File: src/rtl/biu_arb_ctl_pkg.sv
// Shared definitions for the BIU arbiter/sequencer: FSM states, burst length,
// transfer size codes and default tuning parameters.
package biu_arb_ctl_pkg;

  typedef enum logic [1:0] {
    IDLE = 2'b00,
    XFER = 2'b01,
    DONE = 2'b10
  } state_e;

  localparam int BURST_BEATS = 4;

  localparam logic [1:0] SIZE_BYTE = 2'b00;
  localparam logic [1:0] SIZE_HALF = 2'b01;
  localparam logic [1:0] SIZE_WORD = 2'b10;

  localparam int DEF_STARVE_MAX = 4;
  localparam int DEF_TIMEOUT    = 255;

endpackage

File: src/rtl/biu_ack_wdog.sv
// Ack watchdog: counts enabled cycles, clears on request, and flags when the
// count reaches LIMIT. LIMIT of 0 disables the expire flag entirely.
module biu_ack_wdog #(
  parameter int WIDTH = 8,
  parameter int LIMIT = 255
) (
  input  logic clk,
  input  logic rst_n,
  input  logic clr,
  input  logic en,
  output logic expired
);

  localparam logic [WIDTH-1:0] LIMIT_W = WIDTH'(LIMIT);

  logic [WIDTH-1:0] cnt_q, cnt_d;

  // Saturate so a disabled watchdog never wraps back into a false match.
  always_comb begin
    cnt_d = cnt_q;
    if (clr) begin
      cnt_d = '0;
    end else if (en && (cnt_q != '1)) begin
      cnt_d = cnt_q + WIDTH'(1);
    end
  end

  always_ff @(posedge clk or negedge rst_n) begin
    if (!rst_n) begin
      cnt_q <= '0;
    end else begin
      cnt_q <= cnt_d;
    end
  end

  assign expired = (LIMIT != 0) && (cnt_q == LIMIT_W);

endmodule

File: src/rtl/biu_arb_ctl.sv
// BIU control: arbitrates ICU/DCU requests (DCU priority with ICU anti-starvation),
// sequences single/burst pj bus transactions, routes acks and aborts on ack timeout.
module biu_arb_ctl
  import biu_arb_ctl_pkg::*;
#(
  parameter int STARVE_MAX = DEF_STARVE_MAX,
  parameter int TIMEOUT    = DEF_TIMEOUT
) (
  input  logic       clk,
  input  logic       reset_l,
  input  logic       icu_req,
  input  logic       icu_burst,
  input  logic       dcu_req,
  input  logic       dcu_wr,
  input  logic       dcu_burst,
  input  logic [1:0] dcu_size,
  output logic       pj_tv,
  output logic       pj_rw,
  output logic       pj_burst,
  output logic [1:0] pj_size,
  input  logic       pj_ack,
  output logic       arb_select,
  output logic       biu_icu_ack,
  output logic       biu_dcu_ack,
  output logic       biu_err
);

  localparam logic [3:0] STARVE_LIM = 4'(STARVE_MAX);
  localparam logic [1:0] LAST_BEAT  = 2'(BURST_BEATS - 1);

  state_e     state_q, state_d;
  logic       arb_select_q, arb_select_d;
  logic       pj_rw_q, pj_rw_d;
  logic       pj_burst_q, pj_burst_d;
  logic [1:0] pj_size_q, pj_size_d;
  logic       biu_err_q, biu_err_d;
  logic [3:0] starve_cnt_q, starve_cnt_d;
  logic [1:0] beat_cnt_q, beat_cnt_d;

  logic in_xfer;
  logic beat_ack;
  logic wdog_expired;

  assign in_xfer  = (state_q == XFER);
  assign beat_ack = in_xfer && pj_ack;

  biu_ack_wdog #(
    .WIDTH (8),
    .LIMIT (TIMEOUT)
  ) u_wdog (
    .clk     (clk),
    .rst_n   (reset_l),
    .clr     (!in_xfer || pj_ack),
    .en      (in_xfer && !pj_ack),
    .expired (wdog_expired)
  );

  always_comb begin
    state_d      = state_q;
    arb_select_d = arb_select_q;
    pj_rw_d      = pj_rw_q;
    pj_burst_d   = pj_burst_q;
    pj_size_d    = pj_size_q;
    biu_err_d    = 1'b0;
    starve_cnt_d = starve_cnt_q;
    beat_cnt_d   = beat_cnt_q;

    case (state_q)
      IDLE: begin
        if (icu_req || dcu_req) begin
          state_d = XFER;
          if (icu_req && (!dcu_req || (starve_cnt_q == STARVE_LIM))) begin
            arb_select_d = 1'b1;
            pj_rw_d      = 1'b0;
            pj_burst_d   = icu_burst;
            pj_size_d    = SIZE_WORD;
            starve_cnt_d = '0;
          end else begin
            arb_select_d = 1'b0;
            pj_rw_d      = dcu_wr;
            pj_burst_d   = dcu_burst;
            pj_size_d    = dcu_burst ? SIZE_WORD : dcu_size;
            if (icu_req && (starve_cnt_q < STARVE_LIM)) begin
              starve_cnt_d = starve_cnt_q + 4'd1;
            end
          end
        end
      end

      // An ack in the expiry cycle still counts as a beat and suppresses the abort.
      XFER: begin
        if (pj_ack) begin
          if (!pj_burst_q || (beat_cnt_q == LAST_BEAT)) begin
            state_d    = DONE;
            beat_cnt_d = '0;
          end else begin
            beat_cnt_d = beat_cnt_q + 2'd1;
          end
        end else if (wdog_expired) begin
          state_d    = DONE;
          biu_err_d  = 1'b1;
          beat_cnt_d = '0;
        end
      end

      DONE: begin
        state_d = IDLE;
      end

      default: begin
        state_d = IDLE;
      end
    endcase
  end

  always_ff @(posedge clk or negedge reset_l) begin
    if (!reset_l) begin
      state_q      <= IDLE;
      arb_select_q <= 1'b0;
      pj_rw_q      <= 1'b0;
      pj_burst_q   <= 1'b0;
      pj_size_q    <= SIZE_WORD;
      biu_err_q    <= 1'b0;
      starve_cnt_q <= '0;
      beat_cnt_q   <= '0;
    end else begin
      state_q      <= state_d;
      arb_select_q <= arb_select_d;
      pj_rw_q      <= pj_rw_d;
      pj_burst_q   <= pj_burst_d;
      pj_size_q    <= pj_size_d;
      biu_err_q    <= biu_err_d;
      starve_cnt_q <= starve_cnt_d;
      beat_cnt_q   <= beat_cnt_d;
    end
  end

  assign pj_tv       = in_xfer;
  assign pj_rw       = pj_rw_q;
  assign pj_burst    = pj_burst_q;
  assign pj_size     = pj_size_q;
  assign arb_select  = arb_select_q;
  assign biu_err     = biu_err_q;
  assign biu_icu_ack = beat_ack && arb_select_q;
  assign biu_dcu_ack = beat_ack && !arb_select_q;

endmodule
File: config.mk
export PLATFORM = ihp-sg13g2
export DESIGN_NAME = biu_arb_ctl
export DESIGN_NICKNAME = d
export VERILOG_FILES = /design/src/rtl/biu_arb_ctl_pkg.sv /design/src/rtl/biu_ack_wdog.sv /design/src/rtl/biu_arb_ctl.sv
export SDC_FILE = /design/constraint.sdc
export NUM_CORES = 1
export LEC_CHECK = 0
export BUFFER_PORTS_ARGS = -buffer_cell sg13g2_buf_4
export CAP_MARGIN = 30
export CORE_AREA = 30 30 93 96
export DETAILED_ROUTE_END_ITERATION = 6
export DIE_AREA = 0 0 123 126
export PLACE_DENSITY = 0.7
export SLEW_MARGIN = 20
export SYNTH_ARGS = -nofsm -noshare
export SYNTH_HDL_FRONTEND = slang
export SYNTH_SLANG_ARGS = --single-unit
File: constraint.sdc
create_clock -name clk -period 1.7 [get_ports clk]
set_input_delay 0 -clock clk [delete_from_list [all_inputs] [get_ports clk]]
set_output_delay 0 -clock clk [all_outputs]
set_load 0.05 [all_outputs]
==> metrics.txt, run 1 <==
Tightest Pin Transition ~300 ps; count of pins on the block boundary 19; relative slew slack 87.96%; post-synth cell types 23; pin count of the biggest net entering global routing 9; number of antenna violations at the first check in global routing 0; DPL Wire Length about 2.8 mm; max-fanout violation count 0; routed wirelength normalized by instance count approximately 24 microns; count of nets left with antenna violations after detail routing 0; Clock H-tree levels 2; Mean Syn Cell Area 16.50 sq um; post-synthesis cell area 1963 sq um; element type at the critical path start flop; VDD IR max 4.696 mV; type of the tightest min-delay check in2reg; flops & latches, synth 22; Crit Path Max Fanout 6; proportion of synthesized area in mux cells 0.9243%; share of Yosys cell area claimed by the top area cell type 54.90%; leakage power about 110 nW; inserted tap cell count 0; Placed Cells 138; Chip Height 126 microns; Power Internal 1.155 mW; wire length of the first global-routing pass 5.565 mm; die area 15500 sq um; standard-cell rows 17; critical path start-end classification reg2reg; Clock Skews 8.885 ps; antenna diode count 0; net switching component of the power 494.6 uW; setup TNS after final layout 0 ps; nature of the critical path endpoint flop; max-cap check violation count 0; overall routing resource usage 3.209%; cells taking the most area after synthesis sg13g2_dfrbpq_1 (55%), sg13g2_a21oi_1 (6.0%), sg13g2_o21ai_1 (6.0%); net switching share of the total power 29.99%; # hold bufs at CTS 2; final worst path period share 66.61%; Core Area ~4000 sq um; clock tree from TritonCTS done; post-synthesis cell type with the largest combined area sg13g2_dfrbpq_1; post-synthesis compound-gate area fraction 15.71%; largest family of logic cells by synthesized area simple AND/OR/NAND/NOR gates; clock power share 10.1%; Final setup violation count 0; width of the die 123 microns; synthesized instance count 119; number of global-route vias before repair 877; vias after detailed routing 869; final critical path time including I/O delays and setup 1132 ps; simple-gate area share of the yosys netlist between 20% and 30%; sum of routed wire length over all layers 3.518 mm; final hold violation count 0; total of cells resized after clock tree synthesis 0; number of sinks driven by the clock tree 22; power density over cell area 706.3 nW/um^2; RSZ-0062 raised after global routing no; Final Max Tran Viols 0; final core occ 58.24%; status completed; total global routing overflow 0; layout overhead on the synthesized area 18.95%; IO buf count 18; DRC violation count after routing 0; post-CTS setup buffer count 0; net total in the final layout ~160; layout cell share with drive strength beyond 1 15.54%; Achievable Freq 883.1 MHz; clock root buffer sg13g2_buf_2; number of iterations in the first detailed-routing pass 4; xor and xnor area share after synthesis 0.7394%; syn_nets 129; post-route non-filler standard cell count 148; sequential share of power 58.3%; number of DRC markers in iteration 0 73; GP Congestion between 0.4 and 0.5; number of CTS-inserted buffers 5; CP arrival 1210 ps; clock insertion delay at the later pin of the skew report ~190 ps; starting utilization of the core area between 40% and 50%; synthesis warning total 1; post-CTS clock slew at the launch and capture registers of the worst setup and hold paths ~70 ps; share of total power in combinational logic a little under a third; fillers 234; Worst Path Required 1770 ps; Bufs on Longest Clock Path 2; routed vias/inst 5.872; proportion of synthesized chip area in sequential cells between 50% and 60%
cell type report:
| cell class | count | area, sq um | area share, % |
|---|---|---|---|
| flip-flops and latches | 22 | 1078 | 46.15 |
| multi-input cells | 84 | 807.4 | 34.58 |
| clock inverters | 2 | 10.89 | 0.4662 |
| repair buffers | 25 | 339.3 | 14.53 |
| inverters | 10 | 54.43 | 2.331 |
| clock buffers | 5 | 45.36 | 1.943 |
Yosys cell counts:
library cell	count
sg13g2_nand3_1	3
sg13g2_o21ai_1	13
sg13g2_or3_1	1
sg13g2_buf_2	1
sg13g2_nand4_1	1
sg13g2_nor2b_1	5
sg13g2_or4_1	1
sg13g2_dfrbpq_1	22
sg13g2_nand2_1	8
sg13g2_and3_1	6
sg13g2_buf_1	2
sg13g2_xnor2_1	1
sg13g2_and2_1	2
sg13g2_and4_1	2
sg13g2_a22oi_1	2
sg13g2_mux2_1	1
sg13g2_a21o_1	4
sg13g2_a21oi_1	13
sg13g2_nand2b_1	5
sg13g2_or2_1	2
sg13g2_inv_1	10
sg13g2_nor2_1	9
sg13g2_nor3_1	5
flip-flops by register name, indices dropped and copies added (netlist names):
signal / flops
starve_cnt_q: 4
pj_burst: 1
pj_size: 2
beat_cnt_q: 2
biu_err: 1
pj_rw: 1
u_wdog.cnt_q: 8
state_q: 2
arb_select: 1
cells in the final DEF, fill, tap and decap left out, drive strengths merged, types with 5 or more instances in the layout:
cell type,instances
buf,27
dfrbpq,22
o21ai,13
a21oi,13
inv,12
nor2,9
nand2,8
and3,6
nand2b,5
nor2b,5
nor3,5
critical path, cell delays in order (launching register included):
cell	delay, ps
sg13g2_dfrbpq_1	230
sg13g2_and3_1	200
sg13g2_nand4_1	310
sg13g2_nor2b_1	170
sg13g2_a21o_1	120
per-layer routing:
metal | vias to the layer above | wire, microns | GRT usage [%]
Metal3 | 10 | 1261 | 4.345
Metal2 | 375 | 2214 | 9.113
Metal1 | 484 | - | -
Metal4 | 0 | 42 | 0
Metal5 | - | 0 | 0
power by group through the flow:
stage / logic (mW) / registers [mW] / clock network, mW
detailed placement: 0.527 / 0.973 / 0
global placement: 0.514 / 0.970 / 0
finish: 0.521 / 0.961 / 0.167
global route: 0.572 / 0.970 / 0.194
floorplan: 0.288 / 1.02 / 0
CTS: 0.528 / 0.962 / 0.174
per-stage QoR:
stage,hold slack (ps),power [mW],worst slack [ps],cell area (sq um)
3_5_place_dp,183.7,1.499,555.4,2230
4_1_cts,8.583,1.664,565.3,2319
5_1_grt,0.6904,1.736,468.3,2335
3_3_place_gp,171.3,1.484,650.0,2230
6_report,23.93,1.649,567.7,2335
2_1_floorplan,97.01,1.308,669.4,1963
worst paths after layout:
path                                 start               to  slack [ps]  cells past startpoint
setup / recovery           u_wdog.cnt_q[0]    beat_cnt_q[0]         570                      4
hold / removal                     icu_req       arb_select          20                      3
setup reg to reg           u_wdog.cnt_q[0]    beat_cnt_q[0]         570                      4
hold reg to reg                 pj_size[0]       pj_size[0]         290                      2
max in group asynchronous          reset_l  u_wdog.cnt_q[7]        1060                      3
min in group asynchronous          reset_l       arb_select         380                      2
logic make-up after synthesis:
logic type	Yosys count
and+or+nand+nor	50
AOI/OAI and AO/OA	32
DFF	22
buffers and inverters	13
xor gates and xnor gates	1
muxes	1
Note: power is estimated with default switching activity, not from simulation.
==> run 2: changes to the inputs <==
Settings changed: CORE_AREA 30 30 93 96 to default, CORE_MARGIN from default to 30, CORE_UTILIZATION from default to 50, DIE_AREA 0 0 123 126 to default, PLACE_DENSITY 0.7 to 0.73.
Clock period 1.7 ns to 1 ns, I/O delays scaled along.
==> metrics.txt, run 2 (synthesized netlist as in run 1, its figures left out) <==
routed vias/inst 6.007 (was 5.872); max FFs per register 8 (unchanged); Achievable Freq 1046 MHz (was 883.1 MHz); Chip Height 122.7 microns (was 126 microns); post-CTS clock slew at the launch and capture registers of the worst setup and hold paths 60 ps (was 70 ps); max-cap check violation count 0 (unchanged); Regs by FF count u_wdog.cnt_q (8), starve_cnt_q (4) (unchanged); net total in the final layout 163 (was 158); Crit Path Max Fanout 5 (was 6); critical path, cell by cell and3_2 > nand4_1 > nor2b_2 > nor3_2 (was and3_1 > nand4_1 > nor2b_1 > a21o_1); overall routing resource usage 3.210% (was 3.209%); worst flop-to-flop path startpoint u_wdog.cnt_q[1] (was u_wdog.cnt_q[0]); antenna diode count 0 (unchanged); clock root buffer sg13g2_buf_2 (unchanged); Core Area 3774 sq um (was 4010 sq um); leakage power 98.44 nW (was 114.1 nW); Tightest Pin Transition 233.3 ps (was 301.9 ps); inserted tap cell count 0 (unchanged); pin count of the biggest net entering global routing 9 (unchanged); clock power share 9.8% (was 10.1%); share of total power in combinational logic 32.9% (was 31.6%); most flop-heavy register u_wdog.cnt_q (unchanged); R2R Path End state_q[1] (was beat_cnt_q[0]); DRC violation count after routing 0 (unchanged); setup slack on the worst flop-to-flop path 40 ps (was 570 ps); number of CTS-inserted buffers 5 (unchanged); number of antenna violations at the first check in global routing 0 (unchanged); crit path max-delay cell type sg13g2_dfrbpq_1 (was sg13g2_nand4_1); type of the tightest min-delay check in2reg (unchanged); depth of the worst hold-timing path 3 (unchanged); layout cell share with drive strength beyond 1 21.57% (was 15.54%); routed wirelength normalized by instance count 23.49 microns (was 23.77 microns); Clock Skews 5.312 ps (was 8.885 ps); final worst path period share 95.57% (was 66.61%); net switching component of the power 867.2 uW (was 494.6 uW); Metal3 wire length 1.385 mm (was 1.261 mm); sequential share of power 57.3% (was 58.3%); nature of the critical path endpoint flop (unchanged); clock insertion delay at the later pin of the skew report 190 ps (about the same); Multi-input gate area 829.2 sq um (was 807.4 sq um); layout overhead on the synthesized area 22.18% (was 18.95%); Clock H-tree levels 2 (unchanged); delay contributed by the slowest stage of the critical path 220 ps (was 310 ps); post-route worst hold slack 16.93 ps (was 23.93 ps); standard-cell rows 16 (was 17); Final setup violation count 0 (unchanged); status completed (unchanged); Final Max Tran Viols 0 (unchanged); final hold violation count 0 (unchanged); highest-count cells in the layout ignoring fill and taps sg13g2_dfrbpq_1 (20), sg13g2_buf_4 (18), sg13g2_o21ai_1 (13), sg13g2_a21oi_1 (13), sg13g2_inv_1 (11) (was sg13g2_dfrbpq_1 (22), sg13g2_buf_4 (18), sg13g2_o21ai_1 (13), sg13g2_a21oi_1 (13), sg13g2_inv_1 (12)); number of sinks driven by the clock tree 22 (unchanged); count of pins on the block boundary 19 (unchanged); power density over cell area 1190 nW/um^2 (was 706.3 nW/um^2); max-fanout violation count 0 (unchanged); sequential cell area 1081 sq um (was 1078 sq um); endpoint of the worst hold path arb_select (unchanged); starting utilization of the core area 52.02% (was 48.96%); final core occ 63.56% (was 58.24%); most common cell after layout, fill and taps aside sg13g2_dfrbpq_1 (unchanged); critical path start-end classification reg2reg (unchanged); vias after detailed routing 919 (was 869); VDD IR max 12.79 mV (was 4.696 mV); DRT Metal2 WL 2.118 mm (was 2.214 mm); total global routing overflow 0 (unchanged); start point of the worst hold path icu_req (unchanged); DPL Wire Length 2.870 mm (was 2.808 mm); setup TNS after final layout 0 ps (unchanged); clock tree from TritonCTS done (unchanged); GP Congestion 0.4822 (was 0.4706); Bufs on Longest Clock Path 2 (unchanged); Detail Route Metal4 WL 87 microns (was 42 microns); final critical path time including I/O delays and setup 955.7 ps (was 1132 ps); width of the die 122.7 microns (was 123 microns); number of iterations in the first detailed-routing pass 4 (unchanged); number of global-route vias before repair 903 (was 877); relative slew slack 90.69% (was 87.96%); sum of routed wire length over all layers 3.594 mm (was 3.518 mm); net switching share of the total power 30.38% (was 29.99%); fillers 200 (was 234); Power Internal 1.988 mW (was 1.155 mW); CP arrival 1020 ps (was 1210 ps); Worst Path Required 1060 ps (was 1770 ps); IO buf count 18 (unchanged); number of DRC markers in iteration 0 56 (was 73); top sig layer Metal5 (was Metal4); count of nets left with antenna violations after detail routing 0 (unchanged); wire length of the first global-routing pass 5.464 mm (was 5.565 mm); element type at the critical path start flop (unchanged); path depth of the worst reg2reg path 4 (unchanged); die area 15050 sq um (was 15500 sq um)
[run 2: power by group through the flow]
stage,logic [mW],registers [mW],clock network (mW)
detailed placement,0.915,1.66,0
floorplan,0.494,1.73,0
finish,0.940,1.64,0.280
global route,1.01,1.65,0.316
CTS,0.929,1.63,0.290
global placement,0.901,1.64,0
[run 2: final cells by class]
cell class	count	area share (%)
Multi-Input combinational cell	84	34.57
Inverter	10	2.345
Clock inverter	2	0.4539
Sequential cell	22	45.08
Clock buffer	5	1.891
Timing Repair Buffer	30	15.66
[run 2: worst max path at each step]
stage | to | start | cells after the start | slack (ps)
3_5_place_dp | state_q[1] | u_wdog.cnt_q[2] | 4 | 50
5_1_grt | state_q[0] | u_wdog.cnt_q[1] | 5 | -20
3_3_place_gp | state_q[1] | u_wdog.cnt_q[5] | 4 | 50
4_1_cts | state_q[1] | u_wdog.cnt_q[5] | 4 | 0.2
2_1_floorplan | beat_cnt_q[1] | u_wdog.cnt_q[0] | 5 | 10
6_report | state_q[1] | u_wdog.cnt_q[1] | 4 | 40
[run 2: metrics by stage]
stage	power [mW]	cells	worst slack, ps	area (sq um)
finish	2.855	153	44.26	2399
global route	2.984	153	-21.92	2399
CTS	2.850	150	0.2401	2342
detailed placement	2.571	141	45.65	2253
global placement	2.545	141	47.31	2253
floorplan	2.228	119	10.77	1965
[run 2: repair_timing]
item / in CTS / in global routing
setup endpoints to repair: 1 / 13
setup buffers: 0 / 2
hold buffers: 2 / 1
resized for setup: 0 / 9
pin swaps: 1 / 2
endpoints found under the hold margin: 2 / 1
[run 2: critical path: cells and delay by family (launching register included)]
family	cells	cell delay, ps
flip-flops	1	220
AND/OR/NAND/NOR	4	610
[run 2: layer usage]
metal	track usage, %	vias to the layer above
Metal5	0	-
Metal2	8.371	400
Metal3	4.870	23
Metal4	0	2
Metal1	-	494
==> run 3: changes to the inputs <==
Settings changed: GPL_TIMING_DRIVEN from default to 1, HOLD_SLACK_MARGIN from default to 0.06.
==> metrics.txt, run 3 (synthesized netlist as in run 1, its figures left out) <==
number of antenna violations at the first check in global routing 0 (unchanged); Crit Path Max Fanout 5 (unchanged); routed wirelength normalized by instance count 23.78 microns (was 23.49 microns); final core occ 65.29% (was 63.56%); final worst path period share 96.04% (was 95.57%); most common cell after layout, fill and taps aside sg13g2_dfrbpq_1 (unchanged); Final Max Tran Viols 0 (unchanged); vias after detailed routing 961 (was 919); number of CTS-inserted buffers 5 (unchanged); Tightest Pin Transition 233.8 ps (was 233.3 ps); max FFs per register 8 (unchanged); standard-cell rows 16 (unchanged); crit path max-delay cell type sg13g2_dfrbpq_1 (unchanged); count of pins on the block boundary 19 (unchanged); leakage power 94.51 nW (was 98.44 nW); width of the die 122.7 microns (unchanged); delay contributed by the slowest stage of the critical path 220 ps (about the same); sum of routed wire length over all layers 3.734 mm (was 3.594 mm); count of nets left with antenna violations after detail routing 0 (unchanged); Metal3 wire length 1.418 mm (was 1.385 mm); clock insertion delay at the later pin of the skew report 190 ps (about the same); IO buf count 18 (unchanged); setup TNS after final layout 0 ps (unchanged); Placed Cells 141 (unchanged); DRT Metal2 WL 2.211 mm (was 2.118 mm); Bufs on Longest Clock Path 2 (unchanged); most flop-heavy register u_wdog.cnt_q (unchanged); antenna diode count 0 (unchanged); slack of the critical path 39.65 ps (was 44.26 ps); CP arrival 1020 ps (about the same); highest-count cells in the layout ignoring fill and taps sg13g2_dfrbpq_1 (20), sg13g2_buf_4 (18), sg13g2_o21ai_1 (13), sg13g2_a21oi_1 (13), sg13g2_inv_1 (11) (unchanged); power density over cell area 1164 nW/um^2 (was 1190 nW/um^2); Worst Path Required 1060 ps (about the same); Clock Skews 5.501 ps (was 5.312 ps); Clock H-tree levels 2 (unchanged); element type at the critical path start flop (unchanged); number of DRC markers in iteration 0 55 (was 56); relative slew slack 90.68% (was 90.69%); status completed (unchanged); Core Area 3774 sq um (unchanged); Detail Route Metal4 WL 105 microns (was 87 microns); setup slack after placement 45.65 ps (unchanged); setup slack on the worst flop-to-flop path 40 ps (about the same); Final setup violation count 0 (unchanged); number of global-route vias before repair 916 (was 903); fillers 201 (was 200); GP Congestion 0.4822 (unchanged); layout overhead on the synthesized area 25.51% (was 22.18%); Regs by FF count u_wdog.cnt_q (8), starve_cnt_q (4) (unchanged); final hold violation count 0 (unchanged); VDD IR max 8.846 mV (was 12.79 mV); post-CTS clock slew at the launch and capture registers of the worst setup and hold paths 70 ps (was 60 ps); total global routing overflow 0 (unchanged); max-cap check violation count 0 (unchanged); critical path start-end classification reg2reg (unchanged); nature of the critical path endpoint flop (unchanged); final critical path time including I/O delays and setup 960.4 ps (was 955.7 ps); total power 2.868 mW (was 2.855 mW); Achievable Freq 1041 MHz (was 1046 MHz); die area 15050 sq um (unchanged); clock tree from TritonCTS done (unchanged); type of the tightest min-delay check in2reg (unchanged); pin count of the biggest net entering global routing 9 (unchanged); routed vias/inst 6.121 (was 6.007); starting utilization of the core area 52.02% (unchanged); layout cell share with drive strength beyond 1 21.02% (was 21.57%); number of sinks driven by the clock tree 22 (unchanged); max-fanout violation count 0 (unchanged); inserted tap cell count 0 (unchanged); Chip Height 122.7 microns (unchanged); DRC violation count after routing 0 (unchanged); net total in the final layout 167 (was 163); clock root buffer sg13g2_buf_2 (unchanged); wire length of the first global-routing pass 5.644 mm (was 5.464 mm); critical path, cell by cell and3_2 > nand4_1 > nor2b_2 > nor3_2 (unchanged); post-route non-filler standard cell count 157 (was 153); DPL Wire Length 2.870 mm (unchanged); number of iterations in the first detailed-routing pass 4 (unchanged); overall routing resource usage 3.321% (was 3.210%)
[run 3: cell count changes in the layout (fill, tap and decap cells not counted), sizes merged]
cell / change
dlygate4sd3: +4
[run 3: metal layers]
layer	vias up	GRT usage [%]	share of wire (%)
Metal1	504	-	-
Metal2	429	8.847	59
Metal3	28	4.893	38
Metal4	0	0	2.8
Metal5	-	0	0
[run 3: stage by stage]
stage | hold WS, ps | instance area [sq um]
after global placement | 170.5 | 2253
after detailed placement | 173.7 | 2253
final | 102.5 | 2464
after CTS | 75.67 | 2408
after floorplan | 97.01 | 1965
after global routing | 87.24 | 2464
[run 3: area by class of cell]
type | instances | area [sq um] | share of cell area [%]
clock buffer | 5 | 45.36 | 1.841
clock inverter | 2 | 10.89 | 0.4418
inverter | 10 | 56.25 | 2.283
multi-input combinational | 84 | 829.2 | 33.65
sequential | 22 | 1081 | 43.89
timing repair buffer | 34 | 440.9 | 17.89
[run 3: where the power goes]
part           internal (mW)  switching (mW)
Sequential              1.50           0.133
Clock                  0.106           0.176
Combinational          0.385           0.564
Total                   2.00           0.872
[run 3: worst paths after layout]
kind                            startpoint              end  cells after the start
hold / removal                   icu_burst         pj_burst                      4
min in group asynchronous          reset_l  u_wdog.cnt_q[1]                      2
setup / recovery           u_wdog.cnt_q[1]       state_q[1]                      4
setup reg to reg           u_wdog.cnt_q[1]       state_q[1]                      4
max in group asynchronous          reset_l  u_wdog.cnt_q[5]                      3
hold reg to reg                 pj_size[1]       pj_size[1]                      2
[run 3: worst max-delay path, delay by kind of cell, from the launching register on]
family,cells,cell delay (ps)
DFF,1,220
and+or+nand+nor,4,610
[run 3: repair_timing]
item,4_1_cts,5_1_grt
setup endpoints to repair,1,13
setup buffers,0,2
pin swaps,1,2
hold buffers,6,1
endpoints found under the hold margin,10,2
resized for setup,0,9
